[src/rtl/convert_sequencer_pkg.sv]
// Shared definitions for the convert_sequencer session controller: state
// encoding, result mask, digit limit and watchdog counter sizing.
package seq_pkg;

   localparam logic [2:0] ST_IDLE  = 3'd0;
   localparam logic [2:0] ST_START = 3'd1;
   localparam logic [2:0] ST_WAIT  = 3'd2;
   localparam logic [2:0] ST_DONE  = 3'd3;
   localparam logic [2:0] ST_ERR   = 3'd4;

   typedef enum logic [2:0] {
      IDLE  = ST_IDLE,
      START = ST_START,
      WAIT  = ST_WAIT,
      DONE  = ST_DONE,
      ERR   = ST_ERR
   } seq_state_t;

   localparam logic [7:0] MASK_RESULT = 8'hF0;
   localparam logic [3:0] MAX_DIGITS  = 4'd8;

   // Counter width able to hold TIMEOUT_CYCLES-1; never narrower than one bit.
   function automatic int wd_width(input int cycles);
      return (cycles <= 2) ? 1 : $clog2(cycles);
   endfunction

endpackage

[src/rtl/convert_sequencer_watchdog.sv]
// WAIT-state watchdog: clears on request, counts while enabled and flags the
// last allowed cycle. Built only with CONVERT_SEQUENCER_TIMEOUT_EN.
module seq_watchdog
   import seq_pkg::*;
#(
   parameter int TIMEOUT_CYCLES = 1_000_000
) (
   input  logic clk,
   input  logic rst_n,
   input  logic clear,
   input  logic enable,
   output logic expired
);

   localparam int W = wd_width(TIMEOUT_CYCLES);
   localparam logic [W-1:0] LAST = W'(TIMEOUT_CYCLES - 1);

   logic [W-1:0] count;

   always_ff @(posedge clk or negedge rst_n) begin
      if (!rst_n) begin
         count <= '0;
      end else if (clear) begin
         count <= '0;
      end else if (enable && count != LAST) begin
         count <= count + 1'b1;
      end
   end

   assign expired = enable && (count == LAST);

endmodule

[src/rtl/convert_sequencer.sv]
// Session controller for the 16-bit IEEE754 converter: collects digits, starts
// one conversion per confirm and latches the result or error for the display.
// Optional watchdog in WAIT: define CONVERT_SEQUENCER_TIMEOUT_EN.
//
// Handshake: conv_start is a one-cycle request with conv_data stable from that
// cycle on; conv_ready / conv_error are single-cycle responses sampled in WAIT
// only, error taking precedence; clear_pulse overrides everything.
module convert_sequencer
   import seq_pkg::*;
#(
   parameter int TIMEOUT_CYCLES = 1_000_000,
   parameter int MIN_DIGITS     = 4
) (
   input  logic        clk,
   input  logic        rst_n,
   input  logic        enter_pulse,
   input  logic        confirm_pulse,
   input  logic        clear_pulse,
   input  logic [31:0] numb,
   input  logic [7:0]  mask_in,
   input  logic        conv_ready,
   input  logic [15:0] conv_result,
   input  logic        conv_error,
   output logic        conv_start,
   output logic        conv_reset,
   output logic [15:0] conv_data,
   output logic [31:0] show,
   output logic [7:0]  mask,
   output logic        error,
   output logic        busy,
   output logic [3:0]  digits,
   output logic [2:0]  state_dbg
);

   localparam logic [3:0] MIN_D = 4'(MIN_DIGITS);

   seq_state_t  state_q, state_d;
   logic        conv_start_d, conv_reset_d, error_d, busy_d;
   logic [15:0] conv_data_d;
   logic [31:0] show_d;
   logic [7:0]  mask_d;
   logic [3:0]  digits_d;
   logic        wd_expired;

`ifdef CONVERT_SEQUENCER_TIMEOUT_EN
   seq_watchdog #(
      .TIMEOUT_CYCLES(TIMEOUT_CYCLES)
   ) u_watchdog (
      .clk     (clk),
      .rst_n   (rst_n),
      .clear   (state_q == START),
      .enable  (state_q == WAIT),
      .expired (wd_expired)
   );
`else
   assign wd_expired = 1'b0;
`endif

   always_ff @(posedge clk or negedge rst_n) begin
      if (!rst_n) begin
         state_q    <= IDLE;
         conv_start <= 1'b0;
         conv_reset <= 1'b0;
         conv_data  <= '0;
         show       <= '0;
         mask       <= '0;
         error      <= 1'b0;
         busy       <= 1'b0;
         digits     <= '0;
      end else begin
         state_q    <= state_d;
         conv_start <= conv_start_d;
         conv_reset <= conv_reset_d;
         conv_data  <= conv_data_d;
         show       <= show_d;
         mask       <= mask_d;
         error      <= error_d;
         busy       <= busy_d;
         digits     <= digits_d;
      end
   end

   always_comb begin
      state_d      = state_q;
      conv_start_d = 1'b0;
      conv_reset_d = 1'b0;
      conv_data_d  = conv_data;
      show_d       = show;
      mask_d       = mask;
      error_d      = error;
      busy_d       = 1'b0;
      digits_d     = digits;
      if (clear_pulse) begin
         state_d      = IDLE;
         conv_reset_d = 1'b1;
         conv_data_d  = '0;
         show_d       = '0;
         error_d      = 1'b0;
         digits_d     = '0;
      end else begin
         case (state_q)
            IDLE: begin
               show_d = numb;
               mask_d = mask_in;
               if (enter_pulse && digits < MAX_DIGITS) digits_d = digits + 4'd1;
               if (confirm_pulse && digits >= MIN_D) begin
                  conv_data_d  = numb[15:0];
                  conv_start_d = 1'b1;
                  busy_d       = 1'b1;
                  state_d      = START;
               end
            end
            START: begin
               busy_d  = 1'b1;
               state_d = WAIT;
            end
            WAIT: begin
               busy_d = 1'b1;
               // A real response in the final watchdog cycle still wins.
               if (conv_error || (!conv_ready && wd_expired)) begin
                  error_d = 1'b1;
                  busy_d  = 1'b0;
                  state_d = ERR;
               end else if (conv_ready) begin
                  show_d  = {16'h0000, conv_result};
                  mask_d  = MASK_RESULT;
                  busy_d  = 1'b0;
                  state_d = DONE;
               end
            end
            DONE: state_d = DONE;
            ERR:  error_d = 1'b1;
            default: state_d = IDLE;
         endcase
      end
   end

   assign state_dbg = state_q;

endmodule

[config.mk]
export PLATFORM = asap7
export DESIGN_NAME = convert_sequencer
export DESIGN_NICKNAME = d
export VERILOG_FILES = /design/src/rtl/convert_sequencer_pkg.sv /design/src/rtl/convert_sequencer_watchdog.sv /design/src/rtl/convert_sequencer.sv
export SDC_FILE = /design/constraint.sdc
export NUM_CORES = 1
export LEC_CHECK = 0
export ABC_AREA = 1
export ABC_CLOCK_PERIOD_IN_PS = 330
export BUFFER_PORTS_ARGS = -buffer_cell BUFx2_ASAP7_75t_R
export CAP_MARGIN = 20
export CORE_ASPECT_RATIO = 1.1
export CORE_UTILIZATION = 53
export CORNER = TC
export DETAILED_ROUTE_END_ITERATION = 10
export PLACE_DENSITY = 0.82
export SLEW_MARGIN = 20
export SYNTH_ARGS = -nofsm -noshare
export SYNTH_HDL_FRONTEND = slang
export SYNTH_SLANG_ARGS = --single-unit
[constraint.sdc]
# times in ps, capacitances in fF
create_clock -name clk -period 330 [get_ports clk]
set_input_delay 33 -clock clk [delete_from_list [all_inputs] [get_ports clk]]
set_output_delay 33 -clock clk [all_outputs]
set_load 5 [all_outputs]
* After elaboration in Yosys (flattened, before gate mapping)
Index checks and enable logic that the tools add are counted.
Operators by class: bitwise gates (word level) 1, add/subtract/negate cells 1, equality and inequality tests 12, reductions and logical operators 15, mux-type cells 29, $lt $le $gt $ge 2, div/mod/pow operators 0, shift-type cells 0, multiply operators 0
Operators with widths (count):
- 2-to-1 mux 32 bit | 3
- one-hot mux 32 bit (2 select lines) | 1
- 2-to-1 mux 16 bit | 3
- 2-to-1 mux 8 bit | 2
- one-hot mux 8 bit (2 select lines) | 1
- one-hot mux 3 bit (5 select lines) | 1
- 2-to-1 mux 3 bit | 4
- 2-to-1 mux 4 bit | 3
- inequality test 3 bit, second input constant | 4
- 2-to-1 mux 1 bit | 9
- nonzero test 2 bit | 4
- equality test 3 x 2 -> 1 bit, second input constant | 2
- inequality test 2 bit, second input constant | 3
- AND reduction 2 bit | 3
- AND reduction 3 bit | 2
- nonzero test 3 bit | 2
- adder 4 x 1 -> 4 bit, second input constant | 1
- >= comparator 4 x 3 -> 1 bit, second input constant | 1
- less-than comparator 4 bit, second input constant | 1
- inequality test 4 bit, second input constant | 1
- AND reduction 4 bit | 1
- equality test 3 x 1 -> 1 bit, second input constant | 1
- equality test 3 bit, second input constant | 1
- logical NOT 3 bit | 1
- other kinds (4) | 5
Storage, ports and cells: memories kept 0, flip-flop bits (word level) 67, RAM bits 0, word-level logic and storage cells 69, input port bits 63, ROM bits 0, bits in latches 0

* Longest topological paths before layout
Gate-level depths: netlist of run 1.
depth in word-level cells 5, gate-level depth with buffers 7

* Least setup slack after synthesis of run 1
Ideal clock, no wire load.
path type flip-flop to flip-flop, start point register state_q[0] (netlist: state_dbg[0]), end point register show[11], period minus slack after synthesis 247.0 ps, arrival time 218.6 ps, path slack 83.0 ps, setup time 28.3 ps, required time 301.7 ps, cell stages (with the launch flop) 8, path through DFFASRHQNx1 > BUFx6f > NAND2x2 > NOR2x2 > AOI21x1 > BUFx6f > NAND2x1 > OAI21x1
On the way: longest elaborated chain between the ends 3
Ends and longest elaborated chain:
- from (decl) | line convert_sequencer.sv:37 | seq_state_t state_q, state_d;
- from (signal assigned) | line convert_sequencer.sv:71 | state_q <= state_d;
- equality test 3 x 2 -> 1 bit or logical NOT 3 bit (tied branches) | line convert_sequencer.sv:101 | case (state_q)
- inequality test 3 bit (no source line) (tied with other cells)
- AND reduction 3 bit (no source line) or 2-to-1 mux 32 bit (tied branches)
- to (signal assigned) | line convert_sequencer.sv:75 | show <= show_d;
- to (decl) | line convert_sequencer.sv:27 | output logic [31:0] show,
Parallel ways exist; a longest one is shown, timed or not. A chain may end at the register's enable or synchronous reset.

* Worst setup path in the final report of run 1
start point register state_q[0] (netlist: state_dbg[0]), end point register conv_data[15]
On the way: longest elaborated chain between the ends 3
Ends and longest elaborated chain:
- logical NOT 3 bit | line convert_sequencer.sv:101
- nonzero test 2 bit (no source line)
- AND reduction 2 bit (no source line)
- to (signal assigned) | line convert_sequencer.sv:74 | conv_data <= conv_data_d;
- to (decl) | line convert_sequencer.sv:26 | output logic [15:0] conv_data,
Every way passes these cells.

==> report_table.html, run 1 <==
<table>
<tr><th>Metric</th><th>Value</th></tr>
<tr><th colspan="2">Synth</th></tr>
<tr><td>Most area-hungry cell type in the Yosys netlist</td><td>DFFASRHQNx1_ASAP7_75t_R</td></tr>
<tr><td>Warnings, synthesis</td><td>1</td></tr>
<tr><td>Post-synthesis async set-or-reset flop share</td><td>1.00</td></tr>
<tr><td>Proportion of synthesized chip area in sequential cells</td><td>0.457</td></tr>
<tr><td>Mean instance size in the synthesized netlist</td><td>0.135 um2</td></tr>
<tr><td>Top_reg_cell synth</td><td>DFFASRHQNx1_ASAP7_75t_R</td></tr>
<tr><td>Synthesized netlist cell count</td><td>between 400 and 500</td></tr>
<tr><td>Post-synth top area share</td><td>0.457</td></tr>
<tr><td>Distinct cell type count after synthesis</td><td>24</td></tr>
<tr><td>Cells taking the most area after synthesis</td><td>DFFASRHQNx1_ASAP7_75t_R, OAI21x1_ASAP7_75t_R, NAND2x1_ASAP7_75t_R</td></tr>
<tr><td>Cell Area, Synth</td><td>55.6 um2</td></tr>
<tr><td>Number of register bits inferred by synthesis</td><td>67</td></tr>
<tr><td>Most instantiated library cell after synthesis</td><td>INVx1_ASAP7_75t_R</td></tr>
<tr><td>Commonest cells in the synthesized netlist</td><td>INVx1_ASAP7_75t_R, OAI21x1_ASAP7_75t_R, DFFASRHQNx1_ASAP7_75t_R, NAND2x1_ASAP7_75t_R, NOR2x1_ASAP7_75t_R</td></tr>
<tr><th colspan="2">Final layout</th></tr>
<tr><td>Total area of multi-input combinational cells</td><td>22.9 um2</td></tr>
<tr><td>Net count reported at finish</td><td>739</td></tr>
<tr><td>Sequential standard cell area</td><td>roughly 25 um2</td></tr>
<tr><td>Share of layout cells above drive strength 1</td><td>0.348</td></tr>
<tr><td>Area of all placed cells without fillers</td><td>about 75 um2</td></tr>
<tr><td>Post-synthesis to final-layout area growth</td><td>34.8%</td></tr>
<tr><td>Post-layout utilization of the core</td><td>0.732</td></tr>
<tr><td>Number of antenna cells inserted</td><td>0</td></tr>
<tr><td>Total of fill cells in the finished design</td><td>519</td></tr>
<tr><th colspan="2">Critical path</th></tr>
<tr><td>Reg-to-reg endpoint</td><td>conv_data[15]</td></tr>
<tr><td>Standard cell with the maximum stage delay on the critical path</td><td>DFFASRHQNx1_ASAP7_75t_R</td></tr>
<tr><td>Stages on worst setup path</td><td>7</td></tr>
<tr><td>Crit Path Class</td><td>flop to flop</td></tr>
<tr><td>Crit. Startpoint</td><td>state_dbg[0]</td></tr>
<tr><td>CP peak stage delay</td><td>between 70 and 80 ps</td></tr>
<tr><td>Cell type group with the largest total delay on the critical path</td><td>simple AND/OR/NAND/NOR gates</td></tr>
<tr><td>Kind of end point of the critical path</td><td>flop</td></tr>
<tr><td>Launch instance of the worst register-to-register path</td><td>state_dbg[0]</td></tr>
<tr><td>Register-to-Register Setup Slack</td><td>roughly 50 ps</td></tr>
<tr><td>Capturing element of the worst setup path</td><td>conv_data[15]</td></tr>
<tr><td>Arrival time of data at the critical path endpoint</td><td>roughly 340 ps</td></tr>
<tr><td>Number of cells on the worst reg-to-reg path</td><td>7</td></tr>
<tr><td>WP data required</td><td>386 ps</td></tr>
<tr><td>Crit path buffers/inverters</td><td>2</td></tr>
<tr><td>Startpoint types</td><td>flop</td></tr>
<tr><td>Largest fanout on the critical path</td><td>32</td></tr>
<tr><td>Crit-path cells</td><td>BUFx3 &gt; AND2x2 &gt; NAND2x1 &gt; OAI21x1 &gt; BUFx6f &gt; NAND2x1 &gt; OAI21x1</td></tr>
<tr><th colspan="2">Place</th></tr>
<tr><td>Total half-perimeter wirelength after legalization and detailed placement</td><td>~880 um</td></tr>
<tr><td>Final weighted congestion in routability-driven placement</td><td>roughly 0.54</td></tr>
<tr><td>Dpl ws</td><td>slightly below 60 ps</td></tr>
<tr><td>IO buf count</td><td>~130</td></tr>
<tr><td>Placed standard-cell area</td><td>just under 70 um2</td></tr>
<tr><th colspan="2">Clock tree</th></tr>
<tr><td>Clock tree from TritonCTS</td><td>done</td></tr>
<tr><td>Clock transition time at the flip-flop clock pins of the worst setup and hold paths</td><td>about 30 ps</td></tr>
<tr><td>Worst-case clock buffer depth</td><td>2</td></tr>
<tr><td>Number of clock sinks</td><td>between 60 and 70</td></tr>
<tr><td>Maximum level of the CTS H-tree</td><td>3</td></tr>
<tr><td>Clock root cell</td><td>BUFx2_ASAP7_75t_R</td></tr>
<tr><td>Post_cts resized</td><td>0</td></tr>
<tr><td>Clock latency on the worst-skew pair</td><td>63 ps</td></tr>
<tr><td>CTS buffer count</td><td>9</td></tr>
<tr><th colspan="2">Power and ir drop</th></tr>
<tr><td>Leakage power total</td><td>a little over 50 nW</td></tr>
<tr><td>Areal power density over the cells</td><td>10200 nW/um2</td></tr>
<tr><td>Total power of the final layout</td><td>767 uW</td></tr>
<tr><td>Maximum VDD drop</td><td>about 3.8 mV</td></tr>
<tr><th colspan="2">STA</th></tr>
<tr><td>Hold Vio Cnt, Final</td><td>0</td></tr>
<tr><td>Total of endpoints with negative setup slack in the final report</td><td>0</td></tr>
<tr><td>Setup repair after global routing missed its margin</td><td>no</td></tr>
<tr><td>Max Clk Rate</td><td>roughly 3.6 GHz</td></tr>
<tr><td>Final count of pins violating max slew</td><td>0</td></tr>
<tr><td>Post-route clock period utilization</td><td>0.848</td></tr>
<tr><td>Post-layout minimum cycle time</td><td>between 200 and 300 ps</td></tr>
<tr><td>Min setup slack post-route</td><td>between 50 and 60 ps</td></tr>
<tr><td>Actual slew at the worst max-slew pin</td><td>~160 ps</td></tr>
<tr><td>Max Clock Skew</td><td>between 5 and 6 ps</td></tr>
<tr><td>Setup total negative slack</td><td>0 ps</td></tr>
<tr><td>Headroom to the max-slew limit</td><td>0.490</td></tr>
<tr><th colspan="2">Route</th></tr>
<tr><td>Count of TritonRoute iterations in the first routing pass</td><td>4</td></tr>
<tr><td>Number of DRC violations after detailed-routing iteration 0</td><td>~80</td></tr>
<tr><td>WL per Instance</td><td>~1.6 um</td></tr>
<tr><td>Via count</td><td>between 4000 and 5000</td></tr>
<tr><td>Remaining number of nets flagged by the antenna check after routing</td><td>0</td></tr>
<tr><td>Mean number of vias per cell</td><td>roughly 5.7</td></tr>
<tr><td>DR DRC count</td><td>0</td></tr>
<tr><td>DRT Wirelength</td><td>approximately 1200 um</td></tr>
<tr><th colspan="2">Floorplan</th></tr>
<tr><td>Die Outline Area</td><td>approximately 150 um2</td></tr>
<tr><td>Vertical die dimension</td><td>12.7 um</td></tr>
<tr><td>Die X</td><td>between 10 and 15 um</td></tr>
<tr><td>I/O Pins</td><td>130</td></tr>
<tr><td>Core Footprint</td><td>roughly 100 um2</td></tr>
<tr><td>Initial core utilization</td><td>0.543</td></tr>
<tr><td>Number of core rows</td><td>39</td></tr>
<tr><th colspan="2">GRT</th></tr>
<tr><td>Vias in the first global route</td><td>between 4000 and 5000</td></tr>
<tr><td>Pin count of the biggest net entering global routing</td><td>36</td></tr>
<tr><td>Wire length of the first global-routing pass</td><td>between 1500 and 2000 um</td></tr>
<tr><td>GRT Resource Usage Total</td><td>0.0993</td></tr>
<tr><td>Remaining global-route overflow</td><td>0</td></tr>
<tr><th colspan="2">Flow run</th></tr>
<tr><td>Maximum Capacitance Violations</td><td>0</td></tr>
<tr><th colspan="2">Worst hold path</th></tr>
<tr><td>Worst Hold Class</td><td>input pin to async pin</td></tr>
<tr><th colspan="2">Status</th></tr>
<tr><td>Outcome</td><td>finished, final reports clean</td></tr>
</table>
## worst min-delay path by stage
| stage | end | slack [ps] | depth (start not counted) |
|---|---|---|---|
| after CTS | conv_start | 0.1 | 3 |
| after global routing | show[3] | 0.001 | 4 |
| after global placement | mask[3] | 55 | 3 |
| final | show[17] | 2 | 2 |
| after detailed placement | mask[2] | 55 | 3 |
| after floorplan | busy | 12 | 0 |
## where the power goes
part | switching [mW] | internal, mW
clock | 0.0754 | 0.0501
sequential | 0.0210 | 0.240
combinational | 0.258 | 0.122
total | 0.355 | 0.412
## cells in the final DEF (no fill, tap or decap), types with 2 or more instances in the layout
cell type,Yosys,final
BUFx2_ASAP7_75t_R,8,207
INVx1_ASAP7_75t_R,103,103
OAI21x1_ASAP7_75t_R,75,75
DFFASRHQNx1_ASAP7_75t_R,67,67
TIEHIx1_ASAP7_75t_R,1,67
NAND2x1_ASAP7_75t_R,55,55
NOR2x1_ASAP7_75t_R,41,41
AOI21x1_ASAP7_75t_R,22,22
NAND2x2_ASAP7_75t_R,7,7
BUFx6f_ASAP7_75t_R,6,6
BUFx3_ASAP7_75t_R,3,4
INVx2_ASAP7_75t_R,3,3
AO21x1_ASAP7_75t_R,3,3
NAND3x1_ASAP7_75t_R,2,2
AND2x2_ASAP7_75t_R,2,2
AND3x1_ASAP7_75t_R,2,2
AOI211x1_ASAP7_75t_R,2,2
## routing by layer
metal	wire length, um	track usage
M4	132	0.0454
M2	393	0.200
M3	601	0.204
M6	0	0
M5	61	0.0397
M7	0	0
## worst register-to-register path, delay by kind of cell (launching register included)
kind,cells,stage delay [ps]
buffers and inverters,2,67
DFF,1,76
AOI/OAI and AO/OA,2,32
and+or+nand+nor,3,98
## sequential cells by signal, indices dropped and copies added, names as in the netlist
name	count
state_dbg	3
conv_data	16
conv_reset	1
mask	8
show	32
conv_start	1
busy	1
digits	4
error	1
## cells by family (layout without fill, tap and decap cells)
group,count (synthesis),after routing,share of synthesized area
and+or+nand+nor,114,114,0.197
other,1,67,0.000787
buffers and inverters,127,326,0.131
DFF,67,67,0.457
AOI/OAI and AO/OA,102,102,0.215
## area by class of cell
type | instances | area share
clock buffers | 11 | 0.0138
inverters | 107 | 0.0634
multi-input cells | 216 | 0.305
flip-flops and latches | 67 | 0.339
well taps | 78 | 0.0304
tie cells | 67 | 0.0391
repair buffers | 208 | 0.209
## what timing repair did
item | in CTS | in global routing
setup buffers | 0 | 0
hold buffers | 61 | 8
hold endpoints to repair | 72 | 8
## through the flow
step                      hold slack [ps]  cells
after global routing             0.000971    754
after floorplan                      11.8    477
final                                2.36    754
after global placement               54.7    674
after CTS                           0.141    746
after detailed placement             55.2    674
(Power assumes the default switching activity.)
==> run 2: changes to the inputs <==
--- a/config.mk
+++ b/config.mk
@@ -6,7 +6,7 @@
 export NUM_CORES = 1
 export LEC_CHECK = 0
 export ABC_AREA = 1
-export ABC_CLOCK_PERIOD_IN_PS = 330
+export ABC_CLOCK_PERIOD_IN_PS = 270
 export BUFFER_PORTS_ARGS = -buffer_cell BUFx2_ASAP7_75t_R
 export CAP_MARGIN = 20
 export CORE_ASPECT_RATIO = 1.1
==> constraint.sdc (replaced) <==
# times in ps, capacitances in fF
create_clock -name clk -period 270 [get_ports clk]
set_input_delay 27 -clock clk [delete_from_list [all_inputs] [get_ports clk]]
set_output_delay 27 -clock clk [all_outputs]
set_load 5 [all_outputs]
==> run 2 against run 1 <==
Against the previous run: routed wire length is 4.9% higher; setup slack got worse by 41 ps; clock skew grew 0.13 ps; sequential share of layout area down 1.1 points; flip-flop and latch count unchanged; maximum frequency grew 7.2%; critical path depth shrank 1; count of clock-buffer cells in the layout rose by 2; non-clock buffer count increased by 27; critical path type unchanged; critical endpoint is now show[24]; largest power group unchanged.
==> report_table.html, run 2 (synthesis gave the netlist of run 1 again) <==
<table>
<tr><th>Metric</th><th>Value</th></tr>
<tr><th colspan="2">GRT</th></tr>
<tr><td>Vias in the first global route</td><td>roughly 4500</td></tr>
<tr><td>Wire length of the first global-routing pass</td><td>roughly 2000 um</td></tr>
<tr><td>Pin count of the biggest net entering global routing</td><td>between 60 and 70</td></tr>
<tr><td>GRT Resource Usage Total</td><td>0.105</td></tr>
<tr><td>Remaining global-route overflow</td><td>0</td></tr>
<tr><th colspan="2">Clock tree</th></tr>
<tr><td>Clock root cell</td><td>BUFx2_ASAP7_75t_R</td></tr>
<tr><td>Clock transition time at the flip-flop clock pins of the worst setup and hold paths</td><td>33 ps</td></tr>
<tr><td>Maximum level of the CTS H-tree</td><td>3</td></tr>
<tr><td>Worst-case clock buffer depth</td><td>2</td></tr>
<tr><td>Clock tree from TritonCTS</td><td>done</td></tr>
<tr><td>Clock latency on the worst-skew pair</td><td>~63 ps</td></tr>
<tr><td>CTS buffer count</td><td>9</td></tr>
<tr><td>Number of clock sinks</td><td>67</td></tr>
<tr><th colspan="2">Floorplan</th></tr>
<tr><td>Die X</td><td>roughly 12 um</td></tr>
<tr><td>Die Outline Area</td><td>roughly 150 um2</td></tr>
<tr><td>Initial core utilization</td><td>0.543</td></tr>
<tr><td>Vertical die dimension</td><td>12.7 um</td></tr>
<tr><td>Number of core rows</td><td>39</td></tr>
<tr><td>I/O Pins</td><td>130</td></tr>
<tr><td>Core Footprint</td><td>102 um2</td></tr>
<tr><th colspan="2">Critical path</th></tr>
<tr><td>Number of cells on the worst reg-to-reg path</td><td>6</td></tr>
<tr><td>Register-to-Register Setup Slack</td><td>about 9 ps</td></tr>
<tr><td>Cell type group with the largest total delay on the critical path</td><td>flip-flops</td></tr>
<tr><td>CP peak stage delay</td><td>88 ps</td></tr>
<tr><td>Crit-path cells</td><td>NOR2x1 &gt; NOR2x2 &gt; AOI21x1 &gt; BUFx3 &gt; NAND2x1 &gt; OAI21x1</td></tr>
<tr><td>Crit. Startpoint</td><td>state_dbg[1]</td></tr>
<tr><td>Arrival time of data at the critical path endpoint</td><td>between 300 and 400 ps</td></tr>
<tr><td>Capturing element of the worst setup path</td><td>show[24]</td></tr>
<tr><td>Largest fanout on the critical path</td><td>17</td></tr>
<tr><td>Crit Path Class</td><td>flop to flop</td></tr>
<tr><td>Standard cell with the maximum stage delay on the critical path</td><td>DFFASRHQNx1_ASAP7_75t_R</td></tr>
<tr><td>WP data required</td><td>~310 ps</td></tr>
<tr><td>Reg-to-reg endpoint</td><td>show[24]</td></tr>
<tr><td>Startpoint types</td><td>flop</td></tr>
<tr><td>Kind of end point of the critical path</td><td>flop</td></tr>
<tr><td>Launch instance of the worst register-to-register path</td><td>state_dbg[1]</td></tr>
<tr><td>Stages on worst setup path</td><td>6</td></tr>
<tr><td>Crit path buffers/inverters</td><td>1</td></tr>
<tr><th colspan="2">Final layout</th></tr>
<tr><td>Sequential standard cell area</td><td>25.4 um2</td></tr>
<tr><td>Largest registers</td><td>show (32), conv_data (16), mask (8)</td></tr>
<tr><td>Total of fill cells in the finished design</td><td>a little under 500</td></tr>
<tr><td>Register name with the most flops</td><td>show</td></tr>
<tr><td>Most common cell after layout, fill and taps aside</td><td>BUFx2_ASAP7_75t_R</td></tr>
<tr><td>Share of layout cells above drive strength 1</td><td>0.375</td></tr>
<tr><td>Number of antenna cells inserted</td><td>0</td></tr>
<tr><td>Max FFs per register</td><td>32</td></tr>
<tr><td>Net count reported at finish</td><td>between 700 and 800</td></tr>
<tr><td>Top library cells by usage in the layout, fill and taps aside</td><td>BUFx2_ASAP7_75t_R, INVx1_ASAP7_75t_R, OAI21x1_ASAP7_75t_R</td></tr>
<tr><td>Post-synthesis to final-layout area growth</td><td>39.3%</td></tr>
<tr><td>Final cell count without fillers</td><td>784</td></tr>
<tr><td>Total area of multi-input combinational cells</td><td>22.9 um2</td></tr>
<tr><th colspan="2">Power and ir drop</th></tr>
<tr><td>Maximum VDD drop</td><td>between 4 and 5 mV</td></tr>
<tr><td>Leakage power total</td><td>53.1 nW</td></tr>
<tr><td>Areal power density over the cells</td><td>between 10000 and 15000 nW/um2</td></tr>
<tr><th colspan="2">Place</th></tr>
<tr><td>Dpl ws</td><td>8.56 ps</td></tr>
<tr><td>Final weighted congestion in routability-driven placement</td><td>0.536</td></tr>
<tr><td>Total half-perimeter wirelength after legalization and detailed placement</td><td>882 um</td></tr>
<tr><td>Cell count after placement</td><td>a little under 700</td></tr>
<tr><td>IO buf count</td><td>between 100 and 150</td></tr>
<tr><th colspan="2">Flow run</th></tr>
<tr><td>Maximum Capacitance Violations</td><td>0</td></tr>
<tr><th colspan="2">Route</th></tr>
<tr><td>DR DRC count</td><td>0</td></tr>
<tr><td>Via count</td><td>~4400</td></tr>
<tr><td>Remaining number of nets flagged by the antenna check after routing</td><td>0</td></tr>
<tr><td>WL per Instance</td><td>roughly 1.6 um</td></tr>
<tr><td>Count of TritonRoute iterations in the first routing pass</td><td>4</td></tr>
<tr><td>Mean number of vias per cell</td><td>between 5 and 6</td></tr>
<tr><td>Number of DRC violations after detailed-routing iteration 0</td><td>about 100</td></tr>
<tr><td>DRT Wirelength</td><td>approximately 1200 um</td></tr>
<tr><th colspan="2">STA</th></tr>
<tr><td>Max Clk Rate</td><td>roughly 3.8 GHz</td></tr>
<tr><td>Hold Vio Cnt, Final</td><td>0</td></tr>
<tr><td>Setup repair after global routing missed its margin</td><td>no</td></tr>
<tr><td>Min setup slack post-route</td><td>around 9.0 ps</td></tr>
<tr><td>Post-layout minimum cycle time</td><td>around 260 ps</td></tr>
<tr><td>Total of endpoints with negative setup slack in the final report</td><td>0</td></tr>
<tr><td>Final count of pins violating max slew</td><td>0</td></tr>
<tr><td>Actual slew at the worst max-slew pin</td><td>between 100 and 150 ps</td></tr>
<tr><td>Headroom to the max-slew limit</td><td>0.603</td></tr>
<tr><td>Post-route clock period utilization</td><td>0.967</td></tr>
<tr><td>Setup total negative slack</td><td>0 ps</td></tr>
<tr><td>Max Clock Skew</td><td>about 5.9 ps</td></tr>
<tr><td>Hold Slack</td><td>3.37 ps</td></tr>
<tr><th colspan="2">Worst hold path</th></tr>
<tr><td>Worst Hold Class</td><td>input pin to flop</td></tr>
<tr><th colspan="2">Status</th></tr>
<tr><td>Outcome</td><td>finished, final reports clean</td></tr>
</table>
-- run 2: cell count changes in the layout (fill, tap and decap cells not counted) --
cell | previous run | this run
BUFx10_ASAP7_75t_R | 1 | 2
BUFx2_ASAP7_75t_R | 207 | 230
INVx3_ASAP7_75t_R | 1 | 2
BUFx3_ASAP7_75t_R | 4 | 8
BUFx6f_ASAP7_75t_R | 6 | 5
BUFx8_ASAP7_75t_R | 1 | 3
-- run 2: per-stage QoR --
step	power, mW	cell area, um2	utilization
floorplan	0.680	58.5	-
global route	1.02	77.4	0.757
global placement	0.771	69.0	0.675
finish	0.983	77.4	0.757
detailed placement	0.777	69.0	0.675
CTS	0.979	76.6	0.749
-- run 2: worst min-delay path by stage --
| stage | startpoint | to | cells after the start |
|---|---|---|---|
| finish | numb[12] | show[12] | 5 |
| global placement | clear_pulse | conv_reset | 1 |
| floorplan | rst_n | busy | 0 |
| detailed placement | clear_pulse | conv_reset | 1 |
| CTS | numb[4] | show[4] | 5 |
| global route | numb[12] | conv_data[12] | 5 |
-- run 2: final cells by class --
class,count,area share
Multi-Input combinational cell,216,0.295
Tap cell,78,0.0294
Clock buffer,13,0.0179
Clock inverter,1,0.000941
Tie cell,67,0.0378
Inverter,107,0.0614
Sequential cell,67,0.328
Timing Repair Buffer,235,0.229
-- run 2: repair_timing --
action | in CTS | in global routing
hold endpoints to repair | 111 | 15
setup buffers | 0 | 2
hold buffers | 84 | 8
gates resized for setup | 0 | 2
setup endpoints to repair | 0 | 17
-- run 2: power breakdown --
group	total (mW)	switching, mW	internal (mW)
clock	0.187	0.100	0.0872
combinational	0.477	0.320	0.157
sequential	0.318	0.0251	0.293
-- run 2: worst min-delay path, delay by kind of cell --
family | cells | cell delay, ps
buffers and inverters | 2 | 26
AOI/OAI and AO/OA | 2 | 20
and+or+nand+nor | 1 | 13
-- run 2: layer usage --
| layer | wire length (um) | up-vias | GRT usage |
|---|---|---|---|
| M1 | - | 1733 | - |
| M2 | 386 | 2273 | 0.210 |
| M3 | 637 | 278 | 0.220 |
| M4 | 150 | 87 | 0.0441 |
| M5 | 70 | 2 | 0.0408 |
| M6 | 0 | 0 | 0 |
| M7 | 0 | - | 0 |
==> run 3: changes to the inputs <==
--- a/config.mk
+++ b/config.mk
@@ -13,7 +13,7 @@
 export CORE_UTILIZATION = 53
 export CORNER = TC
 export DETAILED_ROUTE_END_ITERATION = 10
-export PLACE_DENSITY = 0.82
+export PLACE_DENSITY_LB_ADDON = 0.3
 export SLEW_MARGIN = 20
 export SYNTH_ARGS = -nofsm -noshare
 export SYNTH_HDL_FRONTEND = slang
==> run 3 against run 2 <==
Against the previous run: power grew 4.1%; core utilization rose by 0.58 points; count of clock-buffer cells in the layout is 2 higher; routed wire length is 0.80% higher; sequential power about the same; clock skew fell by 0.22 ps; non-clock buffer count grew 3; largest cell class unchanged; design area is 0.77% higher; die area unchanged.
==> report_table.html, run 3 (synthesis gave the netlist of run 1 again) <==
<table>
<tr><th>Metric</th><th>Value</th></tr>
<tr><th colspan="2">GRT</th></tr>
<tr><td>GRT Resource Usage Total</td><td>0.105</td></tr>
<tr><td>Remaining global-route overflow</td><td>0</td></tr>
<tr><td>Pin count of the biggest net entering global routing</td><td>33</td></tr>
<tr><td>Vias in the first global route</td><td>roughly 4400</td></tr>
<tr><td>Wire length of the first global-routing pass</td><td>2030 um</td></tr>
<tr><th colspan="2">Floorplan</th></tr>
<tr><td>Die X</td><td>between 10 and 15 um</td></tr>
<tr><td>I/O Pins</td><td>130</td></tr>
<tr><td>Die Outline Area</td><td>about 150 um2</td></tr>
<tr><td>Core Footprint</td><td>a little over 100 um2</td></tr>
<tr><td>Vertical die dimension</td><td>~13 um</td></tr>
<tr><td>Number of core rows</td><td>39</td></tr>
<tr><td>Initial core utilization</td><td>0.543</td></tr>
<tr><th colspan="2">Route</th></tr>
<tr><td>DRT Wirelength</td><td>roughly 1300 um</td></tr>
<tr><td>Remaining number of nets flagged by the antenna check after routing</td><td>0</td></tr>
<tr><td>M4 WL</td><td>126 um</td></tr>
<tr><td>Count of TritonRoute iterations in the first routing pass</td><td>3</td></tr>
<tr><td>Via count</td><td>4445</td></tr>
<tr><td>Total length of routed M3 wires</td><td>675 um</td></tr>
<tr><td>WL M2</td><td>approximately 400 um</td></tr>
<tr><td>DR DRC count</td><td>0</td></tr>
<tr><td>Mean number of vias per cell</td><td>around 5.6</td></tr>
<tr><td>Number of DRC violations after detailed-routing iteration 0</td><td>77</td></tr>
<tr><td>WL per Instance</td><td>between 1.5 and 2 um</td></tr>
<tr><th colspan="2">Critical path</th></tr>
<tr><td>Largest fanout on the critical path</td><td>24</td></tr>
<tr><td>Kind of end point of the critical path</td><td>flop</td></tr>
<tr><td>Arrival time of data at the critical path endpoint</td><td>304 ps</td></tr>
<tr><td>WP data required</td><td>315 ps</td></tr>
<tr><td>Crit Path Class</td><td>flop to flop</td></tr>
<tr><td>Startpoint types</td><td>flop</td></tr>
<tr><th colspan="2">Place</th></tr>
<tr><td>Total half-perimeter wirelength after legalization and detailed placement</td><td>approximately 900 um</td></tr>
<tr><td>Dpl ws</td><td>roughly 7.1 ps</td></tr>
<tr><td>Final weighted congestion in routability-driven placement</td><td>about 0.54</td></tr>
<tr><td>IO buf count</td><td>129</td></tr>
<tr><td>Cell count after placement</td><td>678</td></tr>
<tr><td>Placed standard-cell area</td><td>roughly 69 um2</td></tr>
<tr><th colspan="2">Final layout</th></tr>
<tr><td>Register name with the most flops</td><td>show</td></tr>
<tr><td>Post-synthesis to final-layout area growth</td><td>40.4%</td></tr>
<tr><td>Share of layout cells above drive strength 1</td><td>0.380</td></tr>
<tr><td>Most common cell after layout, fill and taps aside</td><td>BUFx2_ASAP7_75t_R</td></tr>
<tr><td>Final cell count without fillers</td><td>approximately 790</td></tr>
<tr><td>Net count reported at finish</td><td>between 700 and 800</td></tr>
<tr><td>Area of all placed cells without fillers</td><td>around 78 um2</td></tr>
<tr><td>Number of antenna cells inserted</td><td>0</td></tr>
<tr><td>Max FFs per register</td><td>32</td></tr>
<tr><td>Top library cells by usage in the layout, fill and taps aside</td><td>BUFx2_ASAP7_75t_R, INVx1_ASAP7_75t_R, OAI21x1_ASAP7_75t_R</td></tr>
<tr><td>Largest registers</td><td>show (32), conv_data (16), mask (8)</td></tr>
<tr><th colspan="2">Power and ir drop</th></tr>
<tr><td>Areal power density over the cells</td><td>approximately 13000 nW/um2</td></tr>
<tr><td>Net switching share of the total power</td><td>0.440</td></tr>
<tr><td>Total power of the final layout</td><td>about 1.0 mW</td></tr>
<tr><td>Total net switching power</td><td>between 400 and 500 uW</td></tr>
<tr><td>Combinational fraction of design power</td><td>0.468</td></tr>
<tr><td>Leakage power total</td><td>around 54 nW</td></tr>
<tr><td>Sequential cell fraction of total power</td><td>0.311</td></tr>
<tr><td>Internal power</td><td>about 570 uW</td></tr>
<tr><td>Maximum VDD drop</td><td>just under 5 mV</td></tr>
<tr><td>Clock share of power</td><td>0.221</td></tr>
<tr><th colspan="2">Clock tree</th></tr>
<tr><td>Clock transition time at the flip-flop clock pins of the worst setup and hold paths</td><td>between 30 and 40 ps</td></tr>
<tr><td>Worst-case clock buffer depth</td><td>2</td></tr>
<tr><td>Clock tree from TritonCTS</td><td>done</td></tr>
<tr><td>Post_cts resized</td><td>0</td></tr>
<tr><td>CTS buffer count</td><td>9</td></tr>
<tr><td>Number of clock sinks</td><td>67</td></tr>
<tr><td>Maximum level of the CTS H-tree</td><td>3</td></tr>
<tr><td>Clock root cell</td><td>BUFx2_ASAP7_75t_R</td></tr>
<tr><td>Clock latency on the worst-skew pair</td><td>roughly 64 ps</td></tr>
<tr><th colspan="2">STA</th></tr>
<tr><td>Headroom to the max-slew limit</td><td>0.601</td></tr>
<tr><td>Final count of pins violating max slew</td><td>0</td></tr>
<tr><td>Actual slew at the worst max-slew pin</td><td>around 130 ps</td></tr>
<tr><td>Setup repair after global routing missed its margin</td><td>no</td></tr>
<tr><td>Total of endpoints with negative setup slack in the final report</td><td>0</td></tr>
<tr><td>Post-layout minimum cycle time</td><td>around 260 ps</td></tr>
<tr><td>Setup total negative slack</td><td>0 ps</td></tr>
<tr><td>Max Clk Rate</td><td>~3.9 GHz</td></tr>
<tr><td>Hold Vio Cnt, Final</td><td>0</td></tr>
<tr><td>Max Clock Skew</td><td>~5.7 ps</td></tr>
<tr><td>Min setup slack post-route</td><td>between 10 and 15 ps</td></tr>
<tr><td>Post-route clock period utilization</td><td>0.961</td></tr>
<tr><th colspan="2">Status</th></tr>
<tr><td>Outcome</td><td>finished, final reports clean</td></tr>
<tr><th colspan="2">Flow run</th></tr>
<tr><td>Maximum Capacitance Violations</td><td>0</td></tr>
<tr><th colspan="2">Worst hold path</th></tr>
<tr><td>Worst Hold Class</td><td>input pin to flop</td></tr>
</table>
-- run 3: changes by cell type in the layout (fill, tap and decap cells not counted) --
cell and change:
BUFx3_ASAP7_75t_R +4, BUFx10_ASAP7_75t_R +2, BUFx8_ASAP7_75t_R -1, INVx3_ASAP7_75t_R -1, INVx4_ASAP7_75t_R +1
-- run 3: area by class of cell --
type | instances | area [um2]
clock inverters | 1 | 0.0875
fillers | 492 | 24.3
inverters | 107 | 4.75
well taps | 78 | 2.27
clock buffers | 15 | 1.82
flip-flops and latches | 67 | 25.4
tie cells | 67 | 2.93
multi-input cells | 216 | 22.9
repair buffers | 238 | 17.9
-- run 3: routing by layer --
layer,global-route usage,part of all wire,vias to the layer above
M1,-,-,1741
M7,0,0,-
M3,0.232,0.54,276
M6,0,0,0
M2,0.206,0.32,2354
M4,0.0386,0.10,74
M5,0.0342,0.039,0
-- run 3: worst paths after layout --
kind                               from            end  slack (ps)  cells after the start
max                        state_dbg[0]        show[6]          11                      6
min                            numb[13]  conv_data[13]           3                      5
max reg2reg                state_dbg[0]        show[6]          11                      6
min reg2reg                conv_data[9]   conv_data[9]          55                      1
max in group asynchronous         rst_n      digits[1]         195                      4
min in group asynchronous         rst_n   state_dbg[0]          16                      4
-- run 3: through the flow --
stage	util	hold slack, ps
after floorplan	-	5.84
final	0.762	3.30
after global routing	0.762	0.0825
after global placement	0.676	48.5
after CTS	0.756	0.648
after detailed placement	0.676	49.4
-- run 3: what timing repair did --
item | 4_1_cts | 5_1_grt
endpoints found under the setup margin | 0 | 16
setup buffers | 0 | 3
hold endpoints to repair | 69 | 6
hold buffers | 87 | 5
-- run 3: worst max-delay path: stages, from the launching register on --
cell and delay [ps]:
DFFASRHQNx1_ASAP7_75t_R 81, NAND2x2_ASAP7_75t_R 33, NOR2x1_ASAP7_75t_R 30, BUFx6f_ASAP7_75t_R 36, NOR2x1_ASAP7_75t_R 21, AOI21x1_ASAP7_75t_R 14
OAI21x1_ASAP7_75t_R 14
-- run 3: power groups by stage --
stage | Clock, mW | Sequential [mW] | Combinational [mW]
2_1_floorplan | 0 | 0.321 | 0.359
3_3_place_gp | 0 | 0.326 | 0.446
3_5_place_dp | 0 | 0.327 | 0.451
4_1_cts | 0.228 | 0.319 | 0.474
5_1_grt | 0.238 | 0.321 | 0.501
6_report | 0.226 | 0.318 | 0.479
